--- src/rtl/serial_operand_shifter.sv ---
// ---------------------------------------------------------------------------
// serial_operand_shifter
//
// Feeds a bit-serial adder. An operand pair (a, b) is accepted over a
// valid/ready handshake while idle, then driven out LSB-first on x/y, one bit
// per clock. The adder receives a one-cycle adder_clr pulse before bit 0 so
// its carry starts at zero. first_bit/last_bit frame the stream for the
// downstream sum collector.
//
// Ports
//   clk        in   1      rising-edge clock
//   rst        in   1      asynchronous active-high reset
//   in_valid   in   1      operand pair presented on a/b
//   in_ready   out  1      shifter idle, will accept on the next edge
//   a          in   WIDTH  operand A, serialised on x
//   b          in   WIDTH  operand B, serialised on y
//   abort      in   1      drop the frame in progress (ignored while idle)
//   adder_clr  out  1      one-cycle clear for the adder, precedes bit 0
//   x          out  1      current serial bit of A
//   y          out  1      current serial bit of B
//   bit_valid  out  1      x/y carry a live operand bit
//   first_bit  out  1      x/y are bit 0
//   last_bit   out  1      x/y are bit WIDTH-1
//
// All outputs decode registered state only; nothing combinational reaches
// them from in_valid, a, b or abort.
// ---------------------------------------------------------------------------
module serial_operand_shifter #(
    parameter int WIDTH = 8
) (
    input  logic             clk,
    input  logic             rst,
    input  logic             in_valid,
    output logic             in_ready,
    input  logic [WIDTH-1:0] a,
    input  logic [WIDTH-1:0] b,
    input  logic             abort,
    output logic             adder_clr,
    output logic             x,
    output logic             y,
    output logic             bit_valid,
    output logic             first_bit,
    output logic             last_bit
);

    localparam int CW = $clog2(WIDTH);
    localparam logic [CW-1:0] CNT_LAST = CW'(WIDTH - 1);

    typedef enum logic [1:0] {
        IDLE  = 2'd0,
        CLEAR = 2'd1,
        SHIFT = 2'd2
    } state_t;

    state_t           state_reg, state_next;
    logic [CW-1:0]    cnt_reg, cnt_next;
    logic [WIDTH-1:0] a_sh_reg, a_sh_next;
    logic [WIDTH-1:0] b_sh_reg, b_sh_next;

    // Right-shifted copies of the operand registers with zero fill at the MSB.
    logic [WIDTH-1:0] a_shr;
    logic [WIDTH-1:0] b_shr;

    generate
        for (genvar gi = 0; gi < WIDTH; gi++) begin : g_shr
            if (gi == WIDTH - 1) begin : g_msb
                assign a_shr[gi] = 1'b0;
                assign b_shr[gi] = 1'b0;
            end else begin : g_body
                assign a_shr[gi] = a_sh_reg[gi+1];
                assign b_shr[gi] = b_sh_reg[gi+1];
            end
        end
    endgenerate

    // ------------------------------------------------------------------
    // State register
    // ------------------------------------------------------------------
    always_ff @(posedge clk or posedge rst) begin
        if (rst) begin
            state_reg <= IDLE;
            cnt_reg   <= '0;
            a_sh_reg  <= '0;
            b_sh_reg  <= '0;
        end else begin
            state_reg <= state_next;
            cnt_reg   <= cnt_next;
            a_sh_reg  <= a_sh_next;
            b_sh_reg  <= b_sh_next;
        end
    end

    // ------------------------------------------------------------------
    // Next-state logic
    // ------------------------------------------------------------------
    always_comb begin
        state_next = state_reg;
        cnt_next   = cnt_reg;
        a_sh_next  = a_sh_reg;
        b_sh_next  = b_sh_reg;
        case (state_reg)
            IDLE: begin
                // abort has no meaning here, so it cannot block an accept.
                if (in_valid) begin
                    a_sh_next  = a;
                    b_sh_next  = b;
                    state_next = CLEAR;
                end
            end
            CLEAR: begin
                cnt_next = '0;
                if (abort) begin
                    a_sh_next  = '0;
                    b_sh_next  = '0;
                    state_next = IDLE;
                end else begin
                    state_next = SHIFT;
                end
            end
            SHIFT: begin
                if (abort || cnt_reg == CNT_LAST) begin
                    // End of frame or dropped frame: both leave the
                    // operand registers empty and the counter at zero.
                    a_sh_next  = '0;
                    b_sh_next  = '0;
                    cnt_next   = '0;
                    state_next = IDLE;
                end else begin
                    a_sh_next = a_shr;
                    b_sh_next = b_shr;
                    cnt_next  = cnt_reg + CW'(1);
                end
            end
            default: begin
                a_sh_next  = '0;
                b_sh_next  = '0;
                cnt_next   = '0;
                state_next = IDLE;
            end
        endcase
    end

    // ------------------------------------------------------------------
    // Output decode
    // ------------------------------------------------------------------
    always_comb begin
        in_ready  = 1'b0;
        adder_clr = 1'b0;
        x         = 1'b0;
        y         = 1'b0;
        bit_valid = 1'b0;
        first_bit = 1'b0;
        last_bit  = 1'b0;
        case (state_reg)
            IDLE: begin
                in_ready = 1'b1;
            end
            CLEAR: begin
                adder_clr = 1'b1;
            end
            SHIFT: begin
                x         = a_sh_reg[0];
                y         = b_sh_reg[0];
                bit_valid = 1'b1;
                first_bit = (cnt_reg == '0);
                last_bit  = (cnt_reg == CNT_LAST);
            end
            default: begin
                in_ready = 1'b0;
            end
        endcase
    end

endmodule
--- config.mk ---
export PLATFORM = asap7
export DESIGN_NAME = serial_operand_shifter
export DESIGN_NICKNAME = d
export VERILOG_FILES = /design/src/rtl/serial_operand_shifter.sv
export SDC_FILE = /design/constraint.sdc
export NUM_CORES = 1
export LEC_CHECK = 0
export BUFFER_PORTS_ARGS = -buffer_cell BUFx2_ASAP7_75t_R
export CORE_ASPECT_RATIO = 0.6
export CORE_MARGIN = 2
export CORE_UTILIZATION = 50
export CORNER = BC
export CTS_CLUSTER_DIAMETER = 50
export DETAILED_ROUTE_END_ITERATION = 8
export GPL_TIMING_DRIVEN = 0
export MAX_ROUTING_LAYER = M5
export PLACE_DENSITY_LB_ADDON = 0.12
export SLEW_MARGIN = 5
export SYNTH_ARGS = -nofsm -noshare
export SYNTH_HDL_FRONTEND = slang
export SYNTH_SLANG_ARGS = --single-unit
--- constraint.sdc ---
# times in ps, capacitances in fF
create_clock -name clk -period 260 [get_ports clk]
set_input_delay 78 -clock clk [delete_from_list [all_inputs] [get_ports clk]]
set_output_delay 78 -clock clk [all_outputs]
set_load 5 [all_outputs]
==> flow_metrics.env, run 1 <==
export IMPL_status="completed"
export IMPL_pre_cts_slack_ps=30.2
export IMPL_cts_tree="built"
export IMPL_placed_area_um2=20.6
export IMPL_grt_pass1_wl_um=543
export IMPL_utilization_pct=66.2
export IMPL_insertion_delay_ps=35
export IMPL_critPathLaunch="state_reg[0]"
export IMPL_synthDistinctLibCells=22
export IMPL_gp_congestion=0.594
export IMPL_dp_final_hpwl_um=255
export IMPL_drtIter0Drc=48
export IMPL_p_total_uw=405
export IMPL_cts_clk_slew_worst_paths_ps=27
export IMPL_r2r_start="state_reg[0]"
export IMPL_ir_drop_mv=4.31
export IMPL_drtPass1Iterations=3
export IMPL_vias=1192
export IMPL_yosysWarnings=1
export IMPL_initial_utilization_pct=52.5
export IMPL_endpoint_kind="output port"
export IMPL_p_sw_share_pct=35.5
export IMPL_critical_path_startpoint_type="flop"
export IMPL_grt_pass1_vias=1151
export IMPL_grt_max_degree=22
export IMPL_m2_length_um=122
export IMPL_max_freq_ghz=3.92
export IMPL_powerDensity_mw_per_mm2=19000
export IMPL_finalNetCount=182
export IMPL_crit_type="flop to output port"
export IMPL_period_minus_slack_ps=255
export IMPL_stdcell_area_um2=21.3
export IMPL_drive_above_1_share_pct=43.5
export IMPL_hold_depth=1
export IMPL_wl_m3_um=144
export IMPL_finalWorstSetupSlack_ps=4.89
export IMPL_area_delta_synth_final_pct=26.1
export IMPL_final_setup_skew_ps=3.08
export IMPL_drc=0
export IMPL_intPower_uw=261
export IMPL_holdCritStartpoint="a_sh_reg[2]"
export IMPL_gr_usage_all_layers_pct=5.68
export IMPL_min_period_over_period_pct=98.1
export IMPL_grt_remaining_overflow=0
export IMPL_die_y_um=8.50
export IMPL_required_ps=182
export IMPL_via_per_inst=6.18
export IMPL_antennaDiodeCount=0
export IMPL_num_io_pins=27
export IMPL_worstPathArrival_ps=177
export IMPL_io_buffers=26
export IMPL_rows=16
export IMPL_maxCapViolCount=0
export IMPL_htreeDepth=1
export IMPL_tightest_slew_ps=133
export IMPL_cts_root_buffer="BUFx2"
export IMPL_clkPwrFrac_pct=19.9
export IMPL_cts_buffer_depth=2
export IMPL_max_slew_margin_pct=58.3
export IMPL_power_frac_seq_pct=42.9
export IMPL_dieArea_um2=97.8
export IMPL_topRoutingLayerUsed="M5"
export IMPL_cts_buffers=3
export IMPL_wl_m4_um=40
export IMPL_syn_area_um2=16.9
export IMPL_wirelength_um=331
export IMPL_die_w_um=11.5
export IMPL_power_leakage_nw=10.2
export IMPL_grt_setup_unrepaired="true"
export IMPL_hp_class="flop to flop"
export IMPL_yosysSeqAreaShare_pct=47.1
export IMPL_report_final_slew_viol_count=0
export IMPL_ys_ff_latch=21
export IMPL_cts_sinks=21
export IMPL_switchingPower_uw=144
export IMPL_pwr_share_comb_pct=37.3
export IMPL_core_area_um2=32.2
export IMPL_synth_area_per_cell_um2=0.155
export IMPL_hold_viol_final=0
export IMPL_ant_nets=0
export IMPL_setup_viol=0
export IMPL_wire_per_inst_um=1.72
export IMPL_cp_max_fo=10
export IMPL_postSynthCellCount=109
export IMPL_worstRegToRegCells=6
layout make-up:
| class | instances | area, µm² |
|---|---|---|
| fill | 183 | 10.9 |
| tap | 32 | 0.933 |
| buffer | 7 | 0.875 |
| inverter | 9 | 0.423 |
| timing repair buffer | 28 | 2.07 |
| clock buffer | 4 | 0.452 |
| sequential | 21 | 7.96 |
| multi-input combinational | 71 | 7.68 |
| tie | 21 | 0.919 |
final timing paths:
check	to	slack, ps
setup / recovery	in_ready	5
hold / removal	a_sh_reg[2]	39
setup reg to reg	a_sh_reg[1]	59
hold reg to reg	a_sh_reg[2]	39
max in group asynchronous	b_sh_reg[4]	165
min in group asynchronous	b_sh_reg[1]	69
power by group through the flow:
stage | Combinational [mW] | Sequential (mW) | Clock (mW)
floorplan | 0.124 | 0.174 | 0
global placement | 0.145 | 0.177 | 0
detailed placement | 0.147 | 0.177 | 0
CTS | 0.151 | 0.173 | 0.0816
global route | 0.158 | 0.176 | 0.0853
finish | 0.151 | 0.173 | 0.0803
cells in the final DEF, fill, tap and decap left out, drive strengths merged:
cell,instances
TIEHI,21
AO32,1
BUF,39
AO21,3
OR3,1
AOI21,15
NOR3,1
INV,9
AND2,5
OR2,1
OR4,1
OA21,2
DFFASRHQN,21
NAND2,17
AO211,1
AND3,3
NOR2,3
OA211,15
OAI21,1
AND4,1
through the flow:
stage                     setup TNS [ps]  hold WS [ps]  instances
final                                  0          38.9        193
after global routing               -3.23          41.0        193
after CTS                              0          39.5        193
after detailed placement               0          38.8        187
after global placement                 0          38.2        187
after floorplan                        0          37.2        129
synth_stat cells:
master | number | share of area [%]
DFFASRHQNx1 | 21 | 47
TIEHIx1 | 1 | 0.26
BUFx3 | 2 | 1.0
OA211x2 | 15 | 10
NAND2x1 | 17 | 8.8
INVx1 | 9 | 2.3
NOR2x1 | 3 | 1.6
AO211x2 | 1 | 1.4
BUFx4f | 1 | 0.69
BUFx6f | 4 | 3.5
OR4x2 | 1 | 0.69
NOR3x2 | 1 | 1.7
AND2x2 | 5 | 2.6
AND4x2 | 1 | 0.69
OR2x4 | 1 | 0.69
AOI21x1 | 15 | 10
OR3x2 | 1 | 0.60
OA21x2 | 2 | 1.2
OAI21x1 | 1 | 0.69
AND3x1 | 3 | 1.6
AO32x1 | 1 | 0.69
AO21x1 | 3 | 1.6
layer usage:
layer | up-vias | global-route usage, %
M7 | - | -
M6 | 0 | -
M5 | 0 | 1.77
M4 | 16 | 2.74
M3 | 71 | 7.94
M2 | 649 | 8.98
M1 | 456 | -
what timing repair did:
item / 4_1_cts / 5_1_grt
setup buffers: 2 / 0
gates resized for setup: 2 / 1
setup endpoints to repair: 3 / 1
endpoints found under the hold margin: 0 / 0
hold buffers: 0 / 0
worst max-delay path, cell delays in order (launching register included):
cell and delay (ps):
DFFASRHQNx1 60, AND2x2 23, BUFx6f 16, BUFx6f 18
BUFx2 21
cells by family (layout without fill, tap and decap cells):
family	after synthesis	count (layout)	share of synthesized area [%]
buffers and inverters	16	48	7.51
AOI/OAI and AO/OA	38	38	26.2
DFF	21	21	47.1
other	1	21	0.259
and+or+nand+nor	33	33	18.9
(Power assumes the default switching activity.)
==> inputs of run 2 (changes only) <==
==> constraint.sdc (replaced) <==
# times in ps, capacitances in fF
create_clock -name clk -period 286 [get_ports clk]
set_input_delay 85.8 -clock clk [delete_from_list [all_inputs] [get_ports clk]]
set_output_delay 85.8 -clock clk [all_outputs]
set_load 5 [all_outputs]
==> flow_metrics.env, run 2 (synthesis results as in run 1) <==
export IMPL_r2r_start="state_reg[0]"
export IMPL_num_io_pins=27
export IMPL_grt_remaining_overflow=0
export IMPL_powerDensity_mw_per_mm2=17300
export IMPL_antennaDiodeCount=0
export IMPL_crit_buf_inv=4
export IMPL_endpoint_kind="output port"
export IMPL_wirelength_um=323
export IMPL_htreeDepth=1
export IMPL_dp_final_hpwl_um=255
export IMPL_min_period_over_period_pct=95.4
export IMPL_crit_family="buffers and inverters"
export IMPL_cp_max_fo=9
export IMPL_cts_hold_fix_buffers=0
export IMPL_finalNetCount=180
export IMPL_core_area_um2=32.2
export IMPL_cts_tree="built"
export IMPL_max_freq_ghz=3.67
export IMPL_power_frac_seq_pct=43.4
export IMPL_dieArea_um2=97.8
export IMPL_vias=1180
export IMPL_cts_buffer_depth=2
export IMPL_gr_usage_all_layers_pct=5.58
export IMPL_pwr_share_comb_pct=36.6
export IMPL_die_w_um=11.5
export IMPL_area_delta_synth_final_pct=24.7
export IMPL_critical_path_startpoint_type="flop"
export IMPL_dp_cells=187
export IMPL_grt_max_degree=22
export IMPL_holdCritStartpoint="a_sh_reg[2]"
export IMPL_drive_above_1_share_pct=41.5
export IMPL_layout_common_cells="29 x BUFx2, 21 x DFFASRHQNx1, 21 x TIEHIx1"
export IMPL_grt_pass1_wl_um=532
export IMPL_slowest_stage="DFFASRHQNx1"
export IMPL_hold_viol_final=0
export IMPL_ir_drop_mv=3.88
export IMPL_cts_clk_slew_worst_paths_ps=27
export IMPL_insertion_delay_ps=35
export IMPL_power_leakage_nw=9.88
export IMPL_grt_setup_unrepaired="false"
export IMPL_cts_root_buffer="BUFx2"
export IMPL_initial_utilization_pct=52.5
export IMPL_worstPathArrival_ps=187
export IMPL_tightest_slew_ps=133
export IMPL_drtPass1Iterations=3
export IMPL_hp_class="flop to flop"
export IMPL_switchingPower_uw=129
export IMPL_report_final_slew_viol_count=0
export IMPL_setup_tns_ps=0
export IMPL_drtIter0Drc=31
export IMPL_p_sw_share_pct=35.4
export IMPL_final_setup_skew_ps=2.57
export IMPL_required_ps=200
export IMPL_intPower_uw=235
export IMPL_layout_commonest_cell="BUFx2"
export IMPL_via_per_inst=6.18
export IMPL_io_buffers=26
export IMPL_status="completed"
export IMPL_ant_nets=0
export IMPL_gp_congestion=0.594
export IMPL_drc=0
export IMPL_maxCapViolCount=0
export IMPL_post_cts_setup_buffer_count=0
export IMPL_cts_buffers=3
export IMPL_max_slew_margin_pct=58.5
export IMPL_crit_type="flop to output port"
export IMPL_cts_sinks=21
export IMPL_die_y_um=8.50
export IMPL_fin_cells=191
export IMPL_period_minus_slack_ps=273
export IMPL_critPathLaunch="state_reg[1]"
export IMPL_rows=16
export IMPL_setup_viol=0
export IMPL_grt_pass1_vias=1137
export IMPL_clkPwrFrac_pct=19.9
export IMPL_path_cells="BUFx3 > INVx2 > NAND2x1 > INVx1 > AND4x2 > BUFx2"
export IMPL_cpPeakStageDelay_ps=42
export IMPL_wire_per_inst_um=1.69
## run 2: timing repair
item / in CTS / in global routing
resized for setup: 0 / 1
endpoints found under the setup margin: 0 / 1
hold endpoints to repair: 0 / 0
## run 2: path summary, 6_finish.rpt
kind	endpoint	slack [ps]	cells after the start
max	first_bit	13	6
min	a_sh_reg[2]	39	1
max reg2reg	a_sh_reg[1]	93	5
min reg2reg	a_sh_reg[2]	39	1
max in group asynchronous	b_sh_reg[4]	183	2
min in group asynchronous	b_sh_reg[1]	77	2
## run 2: power groups by stage
stage	Clock, mW	Combinational (mW)	Sequential, mW
detailed placement	0	0.134	0.161
floorplan	0	0.113	0.158
CTS	0.0742	0.134	0.158
global placement	0	0.132	0.160
finish	0.0725	0.133	0.158
global route	0.0776	0.140	0.160
## run 2: through the flow
step	instance area (µm²)	worst slack (ps)	power, mW	hold WS [ps]	util (%)
finish	21.1	13.3	0.364	38.9	65.4
global route	21.1	6.07	0.377	41.0	65.4
global placement	20.6	49.8	0.292	38.2	64.0
CTS	21.1	5.67	0.366	39.5	65.4
detailed placement	20.6	48.4	0.295	38.8	64.0
floorplan	17.8	52.6	0.271	37.2	-
## run 2: per-layer routing
layer / part of all wire, % / track usage (%) / routed length, µm
M7: 0 / - / 0
M6: 0 / - / 0
M5: 7.1 / 1.77 / 23
M4: 13 / 2.74 / 41
M2: 37 / 8.80 / 118
M3: 43 / 7.75 / 140
## run 2: worst reg2reg max path: cells and delay by family, from the launching register on
kind	cells	stage delay [ps]
AOI/OAI and AO/OA	2	34
buffers and inverters	2	41
and+or+nand+nor	1	42
DFF	1	63
## run 2: final cells by class
type                            count  area [µm²]
Timing Repair Buffer               26        1.90
Buffer                              7       0.875
Clock buffer                        4       0.452
Fill cell                         183        11.1
Multi-Input combinational cell     71        7.63
Sequential cell                    21        7.96
Inverter                            9       0.408
Tie cell                           21       0.919
Tap cell                           32       0.933
==> inputs of run 3 (changes only) <==
--- a/config.mk
+++ b/config.mk
@@ -8,11 +8,12 @@
 export BUFFER_PORTS_ARGS = -buffer_cell BUFx2_ASAP7_75t_R
 export CORE_ASPECT_RATIO = 0.6
 export CORE_MARGIN = 2
-export CORE_UTILIZATION = 50
+export CORE_UTILIZATION = 53
 export CORNER = BC
 export CTS_CLUSTER_DIAMETER = 50
 export DETAILED_ROUTE_END_ITERATION = 8
 export GPL_TIMING_DRIVEN = 0
+export HOLD_SLACK_MARGIN = 10.0
 export MAX_ROUTING_LAYER = M5
 export PLACE_DENSITY_LB_ADDON = 0.12
 export SLEW_MARGIN = 5
==> flow_metrics.env, run 3 (synthesis results as in run 1) <==
export IMPL_drtPass1Iterations=2
export IMPL_wl_m4_um=35
export IMPL_cts_buffers=3
export IMPL_maxCapViolCount=0
export IMPL_worstPathArrival_ps=189
export IMPL_dp_cells=185
export IMPL_min_period_over_period_pct=96.1
export IMPL_vias=1196
export IMPL_setup_viol=0
export IMPL_grt_setup_unrepaired="false"
export IMPL_gp_congestion=0.589
export IMPL_via_per_inst=6.33
export IMPL_cts_tree="built"
export IMPL_antennaDiodeCount=0
export IMPL_utilization_pct=71.1
export IMPL_post_cts_setup_buffer_count=0
export IMPL_io_buffers=26
export IMPL_finalNetCount=180
export IMPL_cp_max_fo=9
export IMPL_power_leakage_nw=9.70
export IMPL_hold_viol_final=0
export IMPL_drtIter0Drc=24
export IMPL_report_final_slew_viol_count=0
export IMPL_layout_commonest_cell="BUFx2"
export IMPL_cts_buffer_depth=2
export IMPL_core_area_um2=29.3
export IMPL_ant_nets=0
export IMPL_drive_above_1_share_pct=41.5
export IMPL_ir_drop_mv=3.60
export IMPL_die_w_um=11.3
export IMPL_multi_input_area_um2=7.63
export IMPL_initial_utilization_pct=57.7
export IMPL_wl_m3_um=154
export IMPL_layout_common_cells="30 x BUFx2, 21 x DFFASRHQNx1, 21 x TIEHIx1"
export IMPL_max_slew_margin_pct=58.9
export IMPL_crit_type="flop to output port"
export IMPL_max_freq_ghz=3.64
export IMPL_powerDensity_mw_per_mm2=16500
export IMPL_critical_path_startpoint_type="flop"
export IMPL_wire_per_inst_um=1.76
export IMPL_wirelength_um=333
export IMPL_m2_length_um=123
export IMPL_grt_pass1_wl_um=545
export IMPL_setup_tns_ps=0
export IMPL_die_y_um=8.37
export IMPL_rows=15
export IMPL_final_setup_skew_ps=3.30
export IMPL_grt_pass1_vias=1157
export IMPL_fill_cells=171
export IMPL_cts_clk_slew_worst_paths_ps=26
export IMPL_num_io_pins=27
export IMPL_required_ps=200
export IMPL_dieArea_um2=94.5
export IMPL_cts_sinks=21
export IMPL_drc=0
export IMPL_grt_max_degree=22
export IMPL_period_minus_slack_ps=275
export IMPL_p_total_uw=345
export IMPL_htreeDepth=1
export IMPL_topRoutingLayerUsed="M5"
export IMPL_fin_cells=189
export IMPL_cts_root_buffer="BUFx2"
export IMPL_insertion_delay_ps=34
export IMPL_hp_class="flop to flop"
export IMPL_grt_remaining_overflow=0
export IMPL_dp_final_hpwl_um=264
export IMPL_gr_usage_all_layers_pct=5.89
export IMPL_area_delta_synth_final_pct=23.4
export IMPL_seq_area_um2=7.96
export IMPL_endpoint_kind="output port"
export IMPL_status="completed"
export IMPL_cts_hold_fix_buffers=0
export IMPL_tightest_slew_ps=131
-- run 3: per-stage QoR --
step                area [µm²]  setup slack (ps)  hold slack (ps)
floorplan                 17.8              52.6             37.2
global placement          20.5              49.9             38.2
detailed placement        20.5              46.8             38.9
CTS                       20.8              4.53             39.3
global route              20.8              4.45             40.6
finish                    20.8              11.2             39.5
-- run 3: area by class of cell --
type | instances | area share (%)
plain buffers | 7 | 4.20
inverters | 9 | 1.96
flip-flops and latches | 21 | 38.2
multi-input cells | 71 | 36.6
tie cells | 21 | 4.41
well taps | 30 | 4.20
clock buffers | 4 | 1.40
repair buffers | 26 | 9.09
-- run 3: routing by layer --
metal / GRT usage (%) / vias up
M2: 9.83 / 660
M3: 8.34 / 67
M4: 2.33 / 17
M1: - / 452
M6: - / 0
M7: - / -
M5: 1.68 / 0
-- run 3: worst max-delay path, stage by stage (launching register included) --
cell	delay [ps]
DFFASRHQNx1	43
BUFx3	20
INVx2	12
NAND2x1	13
INVx1	17
AND4x2	26
BUFx2	20
-- run 3: power breakdown --
part | internal, mW | total (mW) | switching, mW | leakage [nW]
clock | 0.0188 | 0.0520 | 0.0332 | 0.174
combinational | 0.0627 | 0.134 | 0.0714 | 7.12
sequential | 0.134 | 0.159 | 0.0242 | 2.40
-- run 3: final timing paths --
path / startpoint / to / slack (ps) / cells past startpoint
worst max-delay path: state_reg[1] / first_bit / 11 / 6
worst min-delay path: b_sh_reg[4] / b_sh_reg[4] / 39 / 1
worst max register to register: state_reg[0] / b_sh_reg[6] / 91 / 5
worst min register to register: b_sh_reg[4] / b_sh_reg[4] / 39 / 1
max in group asynchronous: rst / a_sh_reg[1] / 184 / 2
min in group asynchronous: rst / b_sh_reg[2] / 77 / 2
-- run 3: repair_timing --
| action | in CTS | in global routing |
|---|---|---|
| setup endpoints to repair | 0 | 1 |
| endpoints found under the hold margin | 0 | 0 |
| gates resized for setup | 0 | 1 |
